--- config.mk ---
export PLATFORM = ihp-sg13g2
export DESIGN_NAME = sar_searcher_flat
export DESIGN_NICKNAME = d
export VERILOG_FILES = /design/src/rtl/sar_searcher_if.sv /design/src/rtl/sar_searcher.sv /design/src/flat_wrapper.sv
export SDC_FILE = /design/constraint.sdc
export NUM_CORES = 1
export LEC_CHECK = 0
export ABC_CLOCK_PERIOD_IN_PS = 800
export BUFFER_PORTS_ARGS = -buffer_cell sg13g2_buf_4
export CAP_MARGIN = 25
export CORE_AREA = 17 17 80 83
export CTS_CLUSTER_SIZE = 4
export DETAILED_ROUTE_END_ITERATION = 7
export DIE_AREA = 0 0 97 100
export PLACE_DENSITY_LB_ADDON = 0.25
export SETUP_SLACK_MARGIN = 0.5
export SYNTH_ARGS = -nofsm -noshare
export SYNTH_HDL_FRONTEND = slang
export SYNTH_SLANG_ARGS = --single-unit
--- constraint.sdc ---
create_clock -name clk -period 0.8 [get_ports clk]
set_input_delay 0.12 -clock clk [delete_from_list [all_inputs] [get_ports clk]]
set_output_delay 0.12 -clock clk [all_outputs]
set_load 0.01 [all_outputs]
--- src/rtl/sar_searcher_if.sv ---
// ---------------------------------------------------------------------------
// sar_searcher_if
// Bundle between the successive-approximation searcher and its environment
// (the signed less-than comparator plus whoever requests searches).
//
//   start  : request a new search (environment -> searcher)
//   lt_in  : comparator answer, 1 = target < guess, signed (env -> searcher)
//   guess  : trial value presented to comparator input B (searcher -> env)
//   busy   : high while trial values are being presented (searcher -> env)
//   done   : one-cycle pulse when result becomes valid (searcher -> env)
//   result : found target value, signed (searcher -> env)
//
// master : the searcher itself
// slave  : the environment (comparator + requester)
// ---------------------------------------------------------------------------
interface sar_searcher_if #(
    parameter int WIDTH = 4
);
    logic             start;
    logic             lt_in;
    logic [WIDTH-1:0] guess;
    logic             busy;
    logic             done;
    logic [WIDTH-1:0] result;

    modport master (
        input  start,
        input  lt_in,
        output guess,
        output busy,
        output done,
        output result
    );

    modport slave (
        output start,
        output lt_in,
        input  guess,
        input  busy,
        input  done,
        input  result
    );
endinterface

--- src/rtl/sar_searcher.sv ---
// ---------------------------------------------------------------------------
// sar_searcher
// Finds an unknown two's-complement target by successive approximation,
// one bit per cycle, MSB first, using an external signed less-than
// comparator wired as lt_in = (target < guess).
//
// Ports:
//   clk    : single clock, all state updates on rising edge
//   reset  : synchronous, active-high reset
//   bus    : sar_searcher_if.master (start, lt_in, guess, busy, done, result)
//
// The search runs on an offset-binary code so that plain bit-by-bit binary
// search ordering matches signed ordering; guess/result are the code with
// its MSB flipped back to two's complement.
// ---------------------------------------------------------------------------
module sar_searcher #(
    parameter int WIDTH = 4
) (
    input  logic          clk,
    input  logic          reset,
    sar_searcher_if.master bus
);

    localparam int IDXW = $clog2(WIDTH);
    localparam logic [WIDTH-1:0] MSB_MASK = {1'b1, {(WIDTH-1){1'b0}}};
    localparam logic [IDXW-1:0]  IDX_TOP  = IDXW'(WIDTH - 1);

    typedef enum logic [1:0] {
        S_IDLE,
        S_TRIAL,
        S_DONE
    } state_t;

    state_t           state, state_d;
    logic [WIDTH-1:0] code,  code_d;
    logic [IDXW-1:0]  idx,   idx_d;
    logic [WIDTH-1:0] result_q, result_d;

    // NOTE: sequential state uses non-blocking assignments so every register
    // samples the pre-edge values computed by the combinational process.
    always_ff @(posedge clk) begin
        if (reset) begin
            state    <= S_IDLE;
            code     <= '0;
            idx      <= '0;
            result_q <= '0;
        end else begin
            state    <= state_d;
            code     <= code_d;
            idx      <= idx_d;
            result_q <= result_d;
        end
    end

    // NOTE: every variable gets its hold value first, so no path through the
    // case statement leaves one unassigned and no latch is inferred.
    always_comb begin
        state_d  = state;
        code_d   = code;
        idx_d    = idx;
        result_d = result_q;

        unique case (state)
            S_IDLE: begin
                // start is only looked at here; busy/done cycles ignore it
                if (bus.start) begin
                    code_d  = MSB_MASK;   // offset-binary midpoint == signed 0
                    idx_d   = IDX_TOP;
                    state_d = S_TRIAL;
                end
            end

            S_TRIAL: begin
                // lt_in answers for the guess driven this very cycle
                if (bus.lt_in) begin
                    code_d[idx] = 1'b0;
                end
                if (idx != '0) begin
                    code_d[idx - 1'b1] = 1'b1;
                    idx_d              = idx - 1'b1;
                end else begin
                    result_d = code_d ^ MSB_MASK;
                    state_d  = S_DONE;
                end
            end

            S_DONE: begin
                state_d = S_IDLE;
            end

            default: begin
                state_d = S_IDLE;
            end
        endcase
    end

    assign bus.guess  = (state == S_TRIAL) ? (code ^ MSB_MASK) : '0;
    assign bus.busy   = (state == S_TRIAL);
    assign bus.done   = (state == S_DONE);
    assign bus.result = result_q;

endmodule

--- src/flat_wrapper.sv ---
// flat-port wrapper written by rule: the top's interface ports become plain ports
module sar_searcher_flat 
#(
    parameter int WIDTH = 4
)
  (clk, reset, bus_start, bus_lt_in, bus_guess, bus_busy, bus_done, bus_result);
  sar_searcher_if #(.WIDTH(WIDTH)) bus_i ();
  input  logic clk;
  input  logic reset;
  input wire logic [$bits(bus_i.start)-1:0] bus_start;
  input wire logic [$bits(bus_i.lt_in)-1:0] bus_lt_in;
  output wire logic [$bits(bus_i.guess)-1:0] bus_guess;
  output wire logic [$bits(bus_i.busy)-1:0] bus_busy;
  output wire logic [$bits(bus_i.done)-1:0] bus_done;
  output wire logic [$bits(bus_i.result)-1:0] bus_result;
  assign bus_i.start = bus_start;
  assign bus_i.lt_in = bus_lt_in;
  assign bus_guess = bus_i.guess;
  assign bus_busy = bus_i.busy;
  assign bus_done = bus_i.done;
  assign bus_result = bus_i.result;
  sar_searcher #(.WIDTH(WIDTH)) u_core (.clk(clk), .reset(reset), .bus(bus_i));
endmodule
--- ihp-sg13g2_excerpts/config.mk ---
# Some lines of ihp-sg13g2/config.mk
# The design's config.mk overrides what is set with ?=.
export DONT_USE_CELLS += \
sg13g2_lgcp_1 \
sg13g2_sighold \
sg13g2_slgcp_1 \
sg13g2_dfrbp_2
export IO_PLACER_V ?= Metal2
export IO_PLACER_H ?= Metal3
export CORE_MARGIN ?= 17.5
export PLACE_DENSITY ?= 0.65
export MIN_ROUTING_LAYER    ?= Metal2
export MAX_ROUTING_LAYER    ?= Metal5
--- ihp-sg13g2_excerpts/tech.lef ---
# Some lines of ihp-sg13g2/lef/sg13g2_tech.lef
LAYER Metal1
  TYPE ROUTING ;
  DIRECTION HORIZONTAL ;
  PITCH 0.42 ;
  WIDTH 0.16 ;
END Metal1
LAYER Metal2
  TYPE ROUTING ;
  DIRECTION VERTICAL ;
  PITCH 0.48 ;
  WIDTH 0.20 ;
END Metal2
LAYER Metal3
  TYPE ROUTING ;
  DIRECTION HORIZONTAL ;
  PITCH 0.42 ;
  WIDTH 0.20 ;
END Metal3
LAYER Metal4
  TYPE ROUTING ;
  DIRECTION VERTICAL ;
  PITCH 0.48 ;
  WIDTH 0.20 ;
END Metal4
LAYER Metal5
  TYPE ROUTING ;
  DIRECTION HORIZONTAL ;
  PITCH 0.42 ;
  WIDTH 0.20 ;
END Metal5
# Some lines of ihp-sg13g2/lef/sg13g2_stdcell.lef
SITE CoreSite
  CLASS CORE ;
  SIZE 0.48 BY 3.78 ;
END CoreSite
--- ihp-sg13g2_excerpts/setRC.tcl ---
# Some lines of ihp-sg13g2/setRC.tcl
# kohm/um and pF/um, for estimates until the routed wires are extracted.
set_layer_rc -layer Metal2 -resistance 2.53519E-03 -capacitance 1.69121E-04
set_layer_rc -layer Metal3 -resistance 1.54329E-03 -capacitance 1.82832E-04
set_layer_rc -layer Metal4 -resistance 6.31424E-04 -capacitance 1.66454E-04
set_layer_rc -layer Metal5 -resistance 6.84051E-04 -capacitance 8.57431E-05
set_wire_rc -signal -resistance 2.07259E-03 -capacitance 1.73072E-04
set_wire_rc -clock -resistance 2.48603E-03 -capacitance 1.44812E-04
--- ihp-sg13g2_excerpts/cells.lib ---
/* Excerpt of the cell library that the flow read, with its values unchanged. It holds, for a
   selection of cell families, the type with the most instances after synthesis (run 1). Some cells
   of the worst setup path after layout (run 1) are included. Delay tables are given for some arcs
   of that path, cut to the rows and columns near its slews and loads. Further tables are examples,
   with their first few index points only. Other cells, attributes and tables are omitted. */
/* ihp-sg13g2/lib/sg13g2_stdcell_typ_1p20V_25C.lib */
library (sg13g2_stdcell_typ_1p20V_25C) {
  delay_model : table_lookup;
  capacitive_load_unit (1,pf);
  leakage_power_unit : "1pW";
  time_unit : "1ns";
  voltage_unit : "1V";
  nom_temperature : 25;
  nom_voltage : 1.2;
  operating_conditions (sg13g2_stdcell_typ_1p20V_25C) {
    process : 1;
    temperature : 25;
    voltage : 1.2;
  }
  power_lut_template (POWER_7x7ds1) {
    variable_1 : input_transition_time;
    variable_2 : total_output_net_capacitance;
  }
  lu_table_template (TIMING_DELAY_7x7ds1) {
    variable_1 : input_net_transition;
    variable_2 : total_output_net_capacitance;
  }
  power_lut_template (passive_POWER_7x1ds1) {
    variable_1 : input_transition_time;
  }
  cell (sg13g2_buf_2) {
    area : 9.072;
    pin (X) {
      direction : "output";
      function : "A";
      timing () {
        related_pin : "A";
        timing_sense : positive_unate;
        timing_type : combinational;
        cell_fall (TIMING_DELAY_7x7ds1) {
          index_1 ("0.0186, 0.0966");
          index_2 ("0.001, 0.0468");
          values ( \
            "0.0610477, 0.122568", \
            "0.0973287, 0.160149" \
          );
        }
      }
    }
    pin (A) {
      direction : "input";
      capacitance : 0.00261926;
    }
  }
  cell (sg13g2_buf_8) {
    area : 23.5872;
    pin (X) {
      direction : "output";
      function : "A";
      timing () {
        related_pin : "A";
        timing_sense : positive_unate;
        timing_type : combinational;
        cell_rise (TIMING_DELAY_7x7ds1) {
          index_1 ("0.0186, 0.0966, 0.174");
          index_2 ("0.001, 0.1872");
          values ( \
            "0.0558704, 0.128711", \
            "0.0936785, 0.167695", \
            "0.118276, 0.194256" \
          );
        }
        cell_fall (TIMING_DELAY_7x7ds1) {
          index_1 ("0.0186, 0.0966");
          index_2 ("0.001, 0.1872");
          values ( \
            "0.0630408, 0.128584", \
            "0.100198, 0.166951" \
          );
        }
      }
    }
    pin (A) {
      direction : "input";
      capacitance : 0.00856578;
    }
  }
  cell (sg13g2_dfrbpq_1) {
    area : 48.9888;
    cell_leakage_power : 510.516;
    pin (Q) {
      direction : "output";
      function : "IQ";
    }
    pin (CLK) {
      direction : "input";
      capacitance : 0.00276968;
      internal_power () {
        rise_power (passive_POWER_7x1ds1) {
          index_1 ("0.0186, 0.0966");
          values ( \
            "0.0110468, 0.0106605" \
          );
        }
      }
    }
    pin (D) {
      direction : "input";
      capacitance : 0.00141962;
    }
    pin (RESET_B) {
      direction : "input";
      capacitance : 0.00508666;
    }
    ff (IQ,IQN) {
      clear : "RESET_B'";
      clocked_on : "CLK";
      next_state : "D";
    }
  }
  cell (sg13g2_dfrbpq_2) {
    area : 50.8032;
    pin (Q) {
      direction : "output";
      function : "IQ";
      timing () {
        related_pin : "CLK";
        timing_sense : non_unate;
        timing_type : rising_edge;
        cell_fall (TIMING_DELAY_7x7ds1) {
          index_1 ("0.0186, 0.0966, 0.174");
          index_2 ("0.001, 0.0468");
          values ( \
            "0.166796, 0.229169", \
            "0.204373, 0.266674", \
            "0.229688, 0.291984" \
          );
        }
      }
    }
    pin (CLK) {
      direction : "input";
      capacitance : 0.00277906;
    }
    pin (D) {
      direction : "input";
      capacitance : 0.00142328;
    }
    pin (RESET_B) {
      direction : "input";
      capacitance : 0.00513072;
    }
    ff (IQ,IQN) {
      clear : "RESET_B'";
      clocked_on : "CLK";
      next_state : "D";
    }
  }
  cell (sg13g2_inv_1) {
    area : 5.4432;
    cell_leakage_power : 63.0032;
    pin (Y) {
      direction : "output";
      function : "!(A)";
    }
    pin (A) {
      direction : "input";
      capacitance : 0.00286745;
    }
  }
  cell (sg13g2_mux2_1) {
    area : 18.144;
    cell_leakage_power : 246.339;
    pin (X) {
      direction : "output";
      function : "(!S*A0)+(S*A1)";
    }
    pin (A0) {
      direction : "input";
      capacitance : 0.00278055;
    }
    pin (A1) {
      direction : "input";
      capacitance : 0.00288461;
    }
    pin (S) {
      direction : "input";
      capacitance : 0.00505031;
    }
  }
  cell (sg13g2_nand2b_2) {
    area : 14.5152;
    pin (Y) {
      direction : "output";
      function : "!(!A_N*B)";
      timing () {
        related_pin : "A_N";
        timing_sense : positive_unate;
        timing_type : combinational;
        cell_fall (TIMING_DELAY_7x7ds1) {
          index_1 ("0.0186, 0.0966");
          index_2 ("0.001, 0.0468");
          values ( \
            "0.0842136, 0.188233", \
            "0.122387, 0.226631" \
          );
        }
      }
    }
    pin (A_N) {
      direction : "input";
      capacitance : 0.00219968;
    }
    pin (B) {
      direction : "input";
      capacitance : 0.00561566;
    }
  }
  cell (sg13g2_nor2_2) {
    area : 10.8864;
    pin (Y) {
      direction : "output";
      function : "!(A+B)";
      timing () {
        related_pin : "A";
        timing_sense : negative_unate;
        timing_type : combinational;
        cell_rise (TIMING_DELAY_7x7ds1) {
          index_1 ("0.0186, 0.0966");
          index_2 ("0.001, 0.0234");
          values ( \
            "0.0393946, 0.106203", \
            "0.0627281, 0.136898" \
          );
        }
      }
    }
    pin (A) {
      direction : "input";
      capacitance : 0.00580332;
    }
    pin (B) {
      direction : "input";
      capacitance : 0.00560432;
    }
  }
  cell (sg13g2_nor2b_1) {
    area : 9.072;
    cell_leakage_power : 130.258;
    pin (Y) {
      direction : "output";
      function : "!(A+!B_N)";
      internal_power () {
        related_pin : "B_N";
        rise_power (POWER_7x7ds1) {
          index_1 ("0.0186, 0.0966, 0.174");
          index_2 ("0.001, 0.0234");
          values ( \
            "0.00436584, 0.0045332", \
            "0.00426615, 0.00448037", \
            "0.00423278, 0.00442954" \
          );
        }
      }
    }
    pin (A) {
      direction : "input";
      capacitance : 0.00292348;
    }
    pin (B_N) {
      direction : "input";
      capacitance : 0.00226593;
    }
  }
  cell (sg13g2_o21ai_1) {
    area : 9.072;
    cell_leakage_power : 126.64;
    pin (Y) {
      direction : "output";
      function : "!((A1+A2)*B1)";
    }
    pin (A1) {
      direction : "input";
      capacitance : 0.00337155;
    }
    pin (A2) {
      direction : "input";
      capacitance : 0.0033406;
    }
    pin (B1) {
      direction : "input";
      capacitance : 0.00320963;
    }
  }
}
; The excerpt's cells in the synthesized netlist (run 1)
[synth_cells_by_type]
columns = cell_type, count, total_area_um2
row1 = nor2b_1, 13, 117.9
row2 = dfrbpq_1, 12, 587.9
row3 = inv_1, 5, 27.2
row4 = mux2_1, 4, 72.6
row5 = o21ai_1, 4, 36.3
row6 = nand2b_2, 1, 14.5
row7 = buf_2, 1, 9.1
row8 = types not in the excerpt (16), 32, 306.6
row9 = total, 72, 1172.0

; Slew, load and delay along the final worst setup path (run 1)
; Extracted parasitics: loads include the wires, and delays are computed at the effective capacitance, not at the whole load.
[layout_launch]
path_kind = flip-flop to output port
launch_clock_arrival_ns = 0.1714
[layout_path_arcs]
columns = cell_type, arc, edges, input_wire_delay_ns, in_slew_ns, fanout, load_cap_pF, arc_delay_ns
row1 = dfrbpq_2, CLK to Q, rise to fall, 0.0000, 0.0757, 2, 0.0075, 0.2031
row2 = nand2b_2, A_N to Y, fall to fall, 0.0001, 0.0259, 3, 0.0095, 0.1070
row3 = buf_2, A to X, fall to fall, 0.0001, 0.0435, 1, 0.0095, 0.0842
row4 = buf_8, A to X, fall to fall, 0.0001, 0.0280, 3, 0.0254, 0.0760
row5 = nor2_2, A to Y, fall to rise, 0.0004, 0.0248, 1, 0.0096, 0.0670
row6 = buf_8, A to X, rise to rise, 0.0001, 0.0596, 1, 0.0127, 0.0804
[layout_path_end]
arrival_ns = 0.7899
t_required_ns = 0.6800
slack_ns = -0.1099

==> out/qor.csv, run 1 <==
metric,value,unit
grt_pass1_wl,3910,um
dr.first_iter.drc_count,30,
finalWorstSetupSlack,-110,ps
stdcell_area,1770,sq um
critPathRequiredTime,680,ps
via_count,580,
fanout_violations,0,
status,"finished, violations left",
synth_seq_cells,12,
synth_cells,72,
syn_area,1170,sq um
power,1.39,mW
synth_area_leaders,"dfrbpq_1 50%, nor2b_1 10%, mux2_1 6.2%",
wl_metal3,869,um
p_int,1.11,mW
ys_seq_area_share,50.2,%
power_per_cell_area,782,nW/um^2
io_pins,14,
routed-wl-metal4,12,um
clk_latency,170,ps
maxCapViolations,0,
p_leak,136,nW
nWellTaps,0,
dr.pass1.iters,4,
vias_per_cell,5.09,
worst_pin_slew,182,ps
die_area,9700,sq um
grt_overflow,0,
synth.most_common_cell,nor2b_1,
clock_path_buffers,2,
critPathLaunchType,register,
cts_buffers,3,
start_util,31.1,%
nNetsFinal,119,
cts.clk_slew.worst_paths,80,ps
rsz0062_at_grt,yes,
place_ws,-33.3,ps
dieWidth,97,um
finalSetupViolCount,12,
final_max_slew_viol_count,0,
hp-class,input port to register,
combPwrFrac,20.2,%
worst_clock_skew,1.34,ps
postPlaceCellArea,1520,sq um
whs,100,ps
numPortBuffers,13,
antennaDiodeCount,0,
fp.coreArea,3770,sq um
period_share,114,%
routed_wl,2340,um
reg2reg_slack,-60,ps
path_class,register to output pin,
yosys-top-cells-count,"13 x nor2b_1, 12 x dfrbpq_1, 6 x nor2_1",
grt_pass1_vias,631,
fmaxAchievable,1100,MHz
cts_tree,done,
violations,negative setup slack,
cts_sinks,12,
ctsHtreeMaxLevel,1,
critPathArrivalTime,790,ps
detail_route.wl_per_cell,20.5,um
sequentialPowerShare,63.7,%
vdd_drop_max,0.00325,V
clockPowerShare,16.1,%
antenna_left,0,
antenna_found_initial,0,
end_kind,output pin,
synth.top_cell.area_share,50.2,%
synth.avg_cell_area,16.3,sq um
fp.dieH,100,um
swShare,20.3,%
synth_top_area_cell,dfrbpq_1,
synth_ff_type,dfrbpq_1,
fin_crit,910,ps
drt-metal2-wl,1460,um
place.gp.congestion,0.451,
finalHoldViolCount,0,
cts-root-buf,buf_2,
ys_types,23,
hpwlAfterDp,1740,um
rows,16,
cts_hold_buf,0,
drc,0,
ys_warn_count,1,
grt_usage,3.73,%
p_sw,0.281,mW
cp_max_fo,3,
slew-limit-headroom,92.7,%
drive_gt1_share,39.5,%
grt_max_degree,9,
areaGrowthSynthToFinish,51.4,%
[cell families (layout without fill, tap and decap cells)]
logic type,count (synthesis),count (layout),synth area share (%)
AO/OA/AOI/OAI,11,11,10.1
buffers and inverters,7,38,3.72
flip-flops,12,12,50.2
other,1,12,0.619
multiplexers,4,4,6.19
AND/OR/NAND/NOR,37,37,29.3
[final cells by class]
cell class,instances,area (sq um)
clock buffer,4,34.5
tie,12,87.1
inverter,5,38.1
timing repair buffer,29,437
sequential,12,601
fill,234,2000
multi-input combinational,52,577
[repair_timing]
item | 4_1_cts | 5_1_grt
setup buffers | 7 | 0
pin swaps | 2 | 3
resized for setup | 24 | 2
endpoints found under the setup margin | 22 | 22
gates cloned | 0 | 0
[worst paths after layout]
path	startpoint	to	cells past startpoint
min reg2reg	u_core.code[3]$_SDFFE_PP0P_	u_core.code[3]$_SDFFE_PP0P_	2
min	reset	u_core.state[1]$_SDFFE_PP0P_	2
max reg2reg	u_core.state[1]$_SDFFE_PP0P_	u_core.bus.result[0]$_SDFFE_PP0P_	5
max	u_core.state[1]$_SDFFE_PP0P_	bus_guess[1]	5
[layout by cell type (no fill, tap or decap), drive strengths merged]
master,netlist,routed
o21ai,4,4
nand2,2,2
a22oi,2,2
and2,2,2
or2,1,1
nor3,5,5
a21o,1,1
and3,1,1
nand2b,4,4
inv,5,5
nor4,2,2
a21oi,2,2
tiehi,1,12
nor2,6,6
dfrbpq,12,12
a221oi,2,2
mux2,4,4
nor2b,13,13
nand3,1,1
buf,2,33
[critical path, stage by stage (launching register included)]
cell and delay, ps:
dfrbpq_2 200, nand2b_2 110, buf_2 80, buf_8 80, nor2_2 70, buf_8 80
[flip-flops by register name, indices dropped and copies added (netlist names)]
name,count
u_core.idx,2
u_core.state,2
u_core.bus.result,4
u_core.code,4
[through the flow]
| stage | cells | setup TNS, ps | utilization, % |
|---|---|---|---|
| global route | 114 | -1530 | 47.0 |
| CTS | 114 | -825 | 46.5 |
| global placement | 103 | -9.64 | 40.3 |
| detailed placement | 103 | -127 | 40.3 |
| finish | 114 | -834 | 47.0 |
| floorplan | 83 | -161 | - |
[power by group through the flow]
stage	Sequential [mW]	Combinational, mW	Clock (mW)
after floorplan	0.895	0.131	0
after global placement	0.899	0.197	0
after detailed placement	0.899	0.200	0
after CTS	0.881	0.268	0.234
after global routing	0.884	0.304	0.264
final	0.884	0.281	0.223
[layer usage]
metal	global-route usage [%]	vias to the layer above	part of all wire (%)
Metal1	-	324	-
Metal2	11.0	250	62
Metal3	4.90	6	37
Metal4	0	0	0.51
Metal5	0	-	0
No activity file was read; power rests on OpenSTA's default activity.
==> run 2: changes to the inputs <==
--- a/config.mk
+++ b/config.mk
@@ -5,6 +5,7 @@
 export SDC_FILE = /design/constraint.sdc
 export NUM_CORES = 1
 export LEC_CHECK = 0
+export ABC_AREA = 1
 export ABC_CLOCK_PERIOD_IN_PS = 800
 export BUFFER_PORTS_ARGS = -buffer_cell sg13g2_buf_4
 export CAP_MARGIN = 25
==> run 2 against run 1 <==
  * The run still ends with negative setup slack unresolved
  * Die area unchanged
  * Worst setup slack got worse by 0.94 ps
  * Wire length decreased by 1.9%
  * Clock power about the same
  * Critical path type unchanged
  * Largest cell class unchanged
  * Largest power group unchanged
  * Highest routed layer unchanged
==> out/qor.csv, run 2 <==
metric,value,unit,change
status,"finished, violations left",,
violations,negative setup slack,,
drc,0,,unchanged
via_count,597,,+2.9%
maxCapViolations,0,,unchanged
fanout_violations,0,,unchanged
grt_overflow,0,,unchanged
critPathRequiredTime,680,ps,about the same
hpwlAfterDp,1640,um,-5.8%
end_kind,output pin,,
crit_top_cell,buf_8,,
setup_tns,-941,ps,-108 ps
synth_cells,77,,+6.9%
path_cells,inv_4 -> nand2_2 -> buf_8 -> buf_8 -> inv_4 -> buf_8,,
wl_metal3,832,um,-4.3%
ys_seq_area_share,53.0,%,+2.9 points
drive_gt1_share,40.8,%,+1.3 points
synth.avg_cell_area,14.4,sq um,-12%
cpMaxStageDelayCell,dfrbpq_2,,
final_cells,130,,+14%
antennaDiodeCount,0,,unchanged
synth.most_common_cell,nand2_1,,
critPathArrivalTime,790,ps,about the same
fp.dieH,100,um,unchanged
slew-limit-headroom,93.7,%,+0.97 points
nWellTaps,0,,unchanged
place.gp.congestion,0.452,,+0.18%
power_per_cell_area,819,nW/um^2,+4.8%
drt-metal2-wl,1430,um,-2.1%
path_class,register to output pin,,
antenna_left,0,,unchanged
worst_clock_skew,0.504,ps,-0.835 ps
finalSetupViolCount,15,,+3
cts_tree,done,,
start_util,29.4,%,-1.7 points
multi_input_comb_area,492,sq um,-15%
grt_pass1_vias,601,,-4.8%
nNetsFinal,135,,+13%
clock_path_buffers,2,,unchanged
routed-wl-metal4,34,um,+180%
io_pins,14,,unchanged
cts.clk_slew.worst_paths,70,ps,about the same
die_area,9700,sq um,unchanged
fin_crit,911,ps,+0.944 ps
cts_buffers,3,,unchanged
yosys-top-cells-count,"18 x nand2_1, 12 x dfrbpq_1",,
ctsHtreeMaxLevel,1,,unchanged
numPortBuffers,13,,unchanged
dr.first_iter.drc_count,50,,+67%
p_leak,135,nW,-1.2%
rows,16,,unchanged
synth_area_leaders,"dfrbpq_1 53%, nand2_1 12%, nor2b_1 5.7%",,
final_cell_mix,"15 x nand2_1, 15 x buf_1, 12 x tiehi",,
routed_wl,2300,um,-1.9%
ys_types,14,,-39%
fmaxAchievable,1100,MHz,-0.10%
finalWorstSetupSlack,-111,ps,-0.944 ps
cts_sinks,12,,unchanged
worst_pin_slew,158,ps,-24.2 ps
clockPowerShare,15.1,%,-1.0 points
dp_cells,109,,+5.8%
areaGrowthSynthToFinish,61.7,%,
seqCellArea,602,sq um,+0.30%
grt_usage,3.69,%,-0.045 points
synth.top_cell.area_share,53.0,%,+2.9 points
period_share,114,%,+0.12 points
synth_seq_cells,12,,unchanged
finalHoldViolCount,0,,unchanged
detail_route.wl_per_cell,17.7,um,-14%
cp_slowest_stage_delay,210,ps,about the same
final.fill_count,245,,+4.7%
fp.coreArea,3770,sq um,unchanged
final_max_slew_viol_count,0,,unchanged
swShare,20.6,%,+0.39 points
vdd_drop_max,0.00538,V,+65%
rsz0062_at_grt,yes,,
routed.top_layer,Metal4,,
cts-root-buf,buf_2,,
hp-class,input port to register,,
dr.pass1.iters,4,,unchanged
synth_top_area_cell,dfrbpq_1,,
grt_max_degree,9,,unchanged
sequentialPowerShare,61.7,%,-2.0 points
vias_per_cell,4.59,,-9.7%
p_sw,0.303,mW,+7.9%
syn_area,1110,sq um,-5.4%
antenna_found_initial,0,,unchanged
power,1.47,mW,+5.8%
dieWidth,97,um,unchanged
ys_warn_count,1,,unchanged
synth_ff_type,dfrbpq_1,,
cp_max_fo,4,,+1
combPwrFrac,23.1,%,+2.9 points
clk_latency,170,ps,about the same
critPathLaunchType,register,,
grt_pass1_wl,3720,um,-5.0%
p_int,1.17,mW,+5.3%
[run 2: cell count changes in the layout (fill, tap and decap cells not counted), moves of 4 or more]
cell	previous run	this run
nor3_2	4	0
nand2_1	2	15
nor2b_1	9	3
mux2_1	4	0
nand2_2	0	4
nand3_1	1	5
buf_1	9	15
[run 2: kinds of logic (layout without fill, tap and decap cells)]
group / count (synthesis) / in the layout / synth area share (%)
buf+inv: 10 / 52 / 5.73
simple gates: 43 / 43 / 31.6
other cells: 1 / 12 / 0.655
flops: 12 / 12 / 53.0
compound gates: 11 / 11 / 9.00
[run 2: final timing paths]
path	from	end	slack, ps	depth (start not counted)
min reg2reg	u_core.idx[1]$_SDFFE_PP0P_	u_core.idx[1]$_SDFFE_PP0P_	310	2
max	u_core.state[1]$_SDFFE_PP0P_	bus_busy	-110	6
max reg2reg	u_core.state[1]$_SDFFE_PP0P_	u_core.bus.result[3]$_SDFFE_PP0P_	-80	7
min	reset	u_core.state[1]$_SDFFE_PP0P_	90	2
[run 2: metrics by stage]
stage / hold WS (ps) / util [%] / worst slack [ps] / cell area (sq um)
after floorplan: 173 / - / 65.6 / 1200
after global routing: 80.4 / 47.5 / -159 / 1790
after global placement: 277 / 38.5 / -3.11 / 1450
final: 93.7 / 47.5 / -111 / 1790
after detailed placement: 275 / 38.5 / -21.4 / 1450
after CTS: 90.5 / 43.9 / -84.5 / 1660
[run 2: final cells by class]
class,instances,share of cell area [%]
Multi-Input combinational cell,54,27.4
Inverter,10,3.85
Timing Repair Buffer,38,28.3
Sequential cell,12,33.6
Clock buffer,4,1.92
Tie cell,12,4.86
[run 2: power by group through the flow]
stage	Combinational [mW]	Sequential [mW]	Clock (mW)
after detailed placement	0.209	0.917	0
after CTS	0.279	0.905	0.232
after global placement	0.209	0.916	0
after floorplan	0.105	0.916	0
after global routing	0.371	0.910	0.256
final	0.340	0.907	0.222
[run 2: worst max-delay path, delay by kind of cell, from the launching register on]
family,cells,cell delay (ps)
buffers and inverters,5,300
flip-flops,1,210
AND/OR/NAND/NOR,1,110
[run 2: timing repair]
item	CTS	global route
cloned	0	0
setup buffers	11	6
hold buffers	0	0
pin swaps	2	6
resized for setup	16	16
setup endpoints to repair	22	22
[run 2: per-layer routing]
layer	GRT usage, %	vias up
Metal1	-	347
Metal5	0	-
Metal4	0	0
Metal3	4.75	10
Metal2	11.0	240
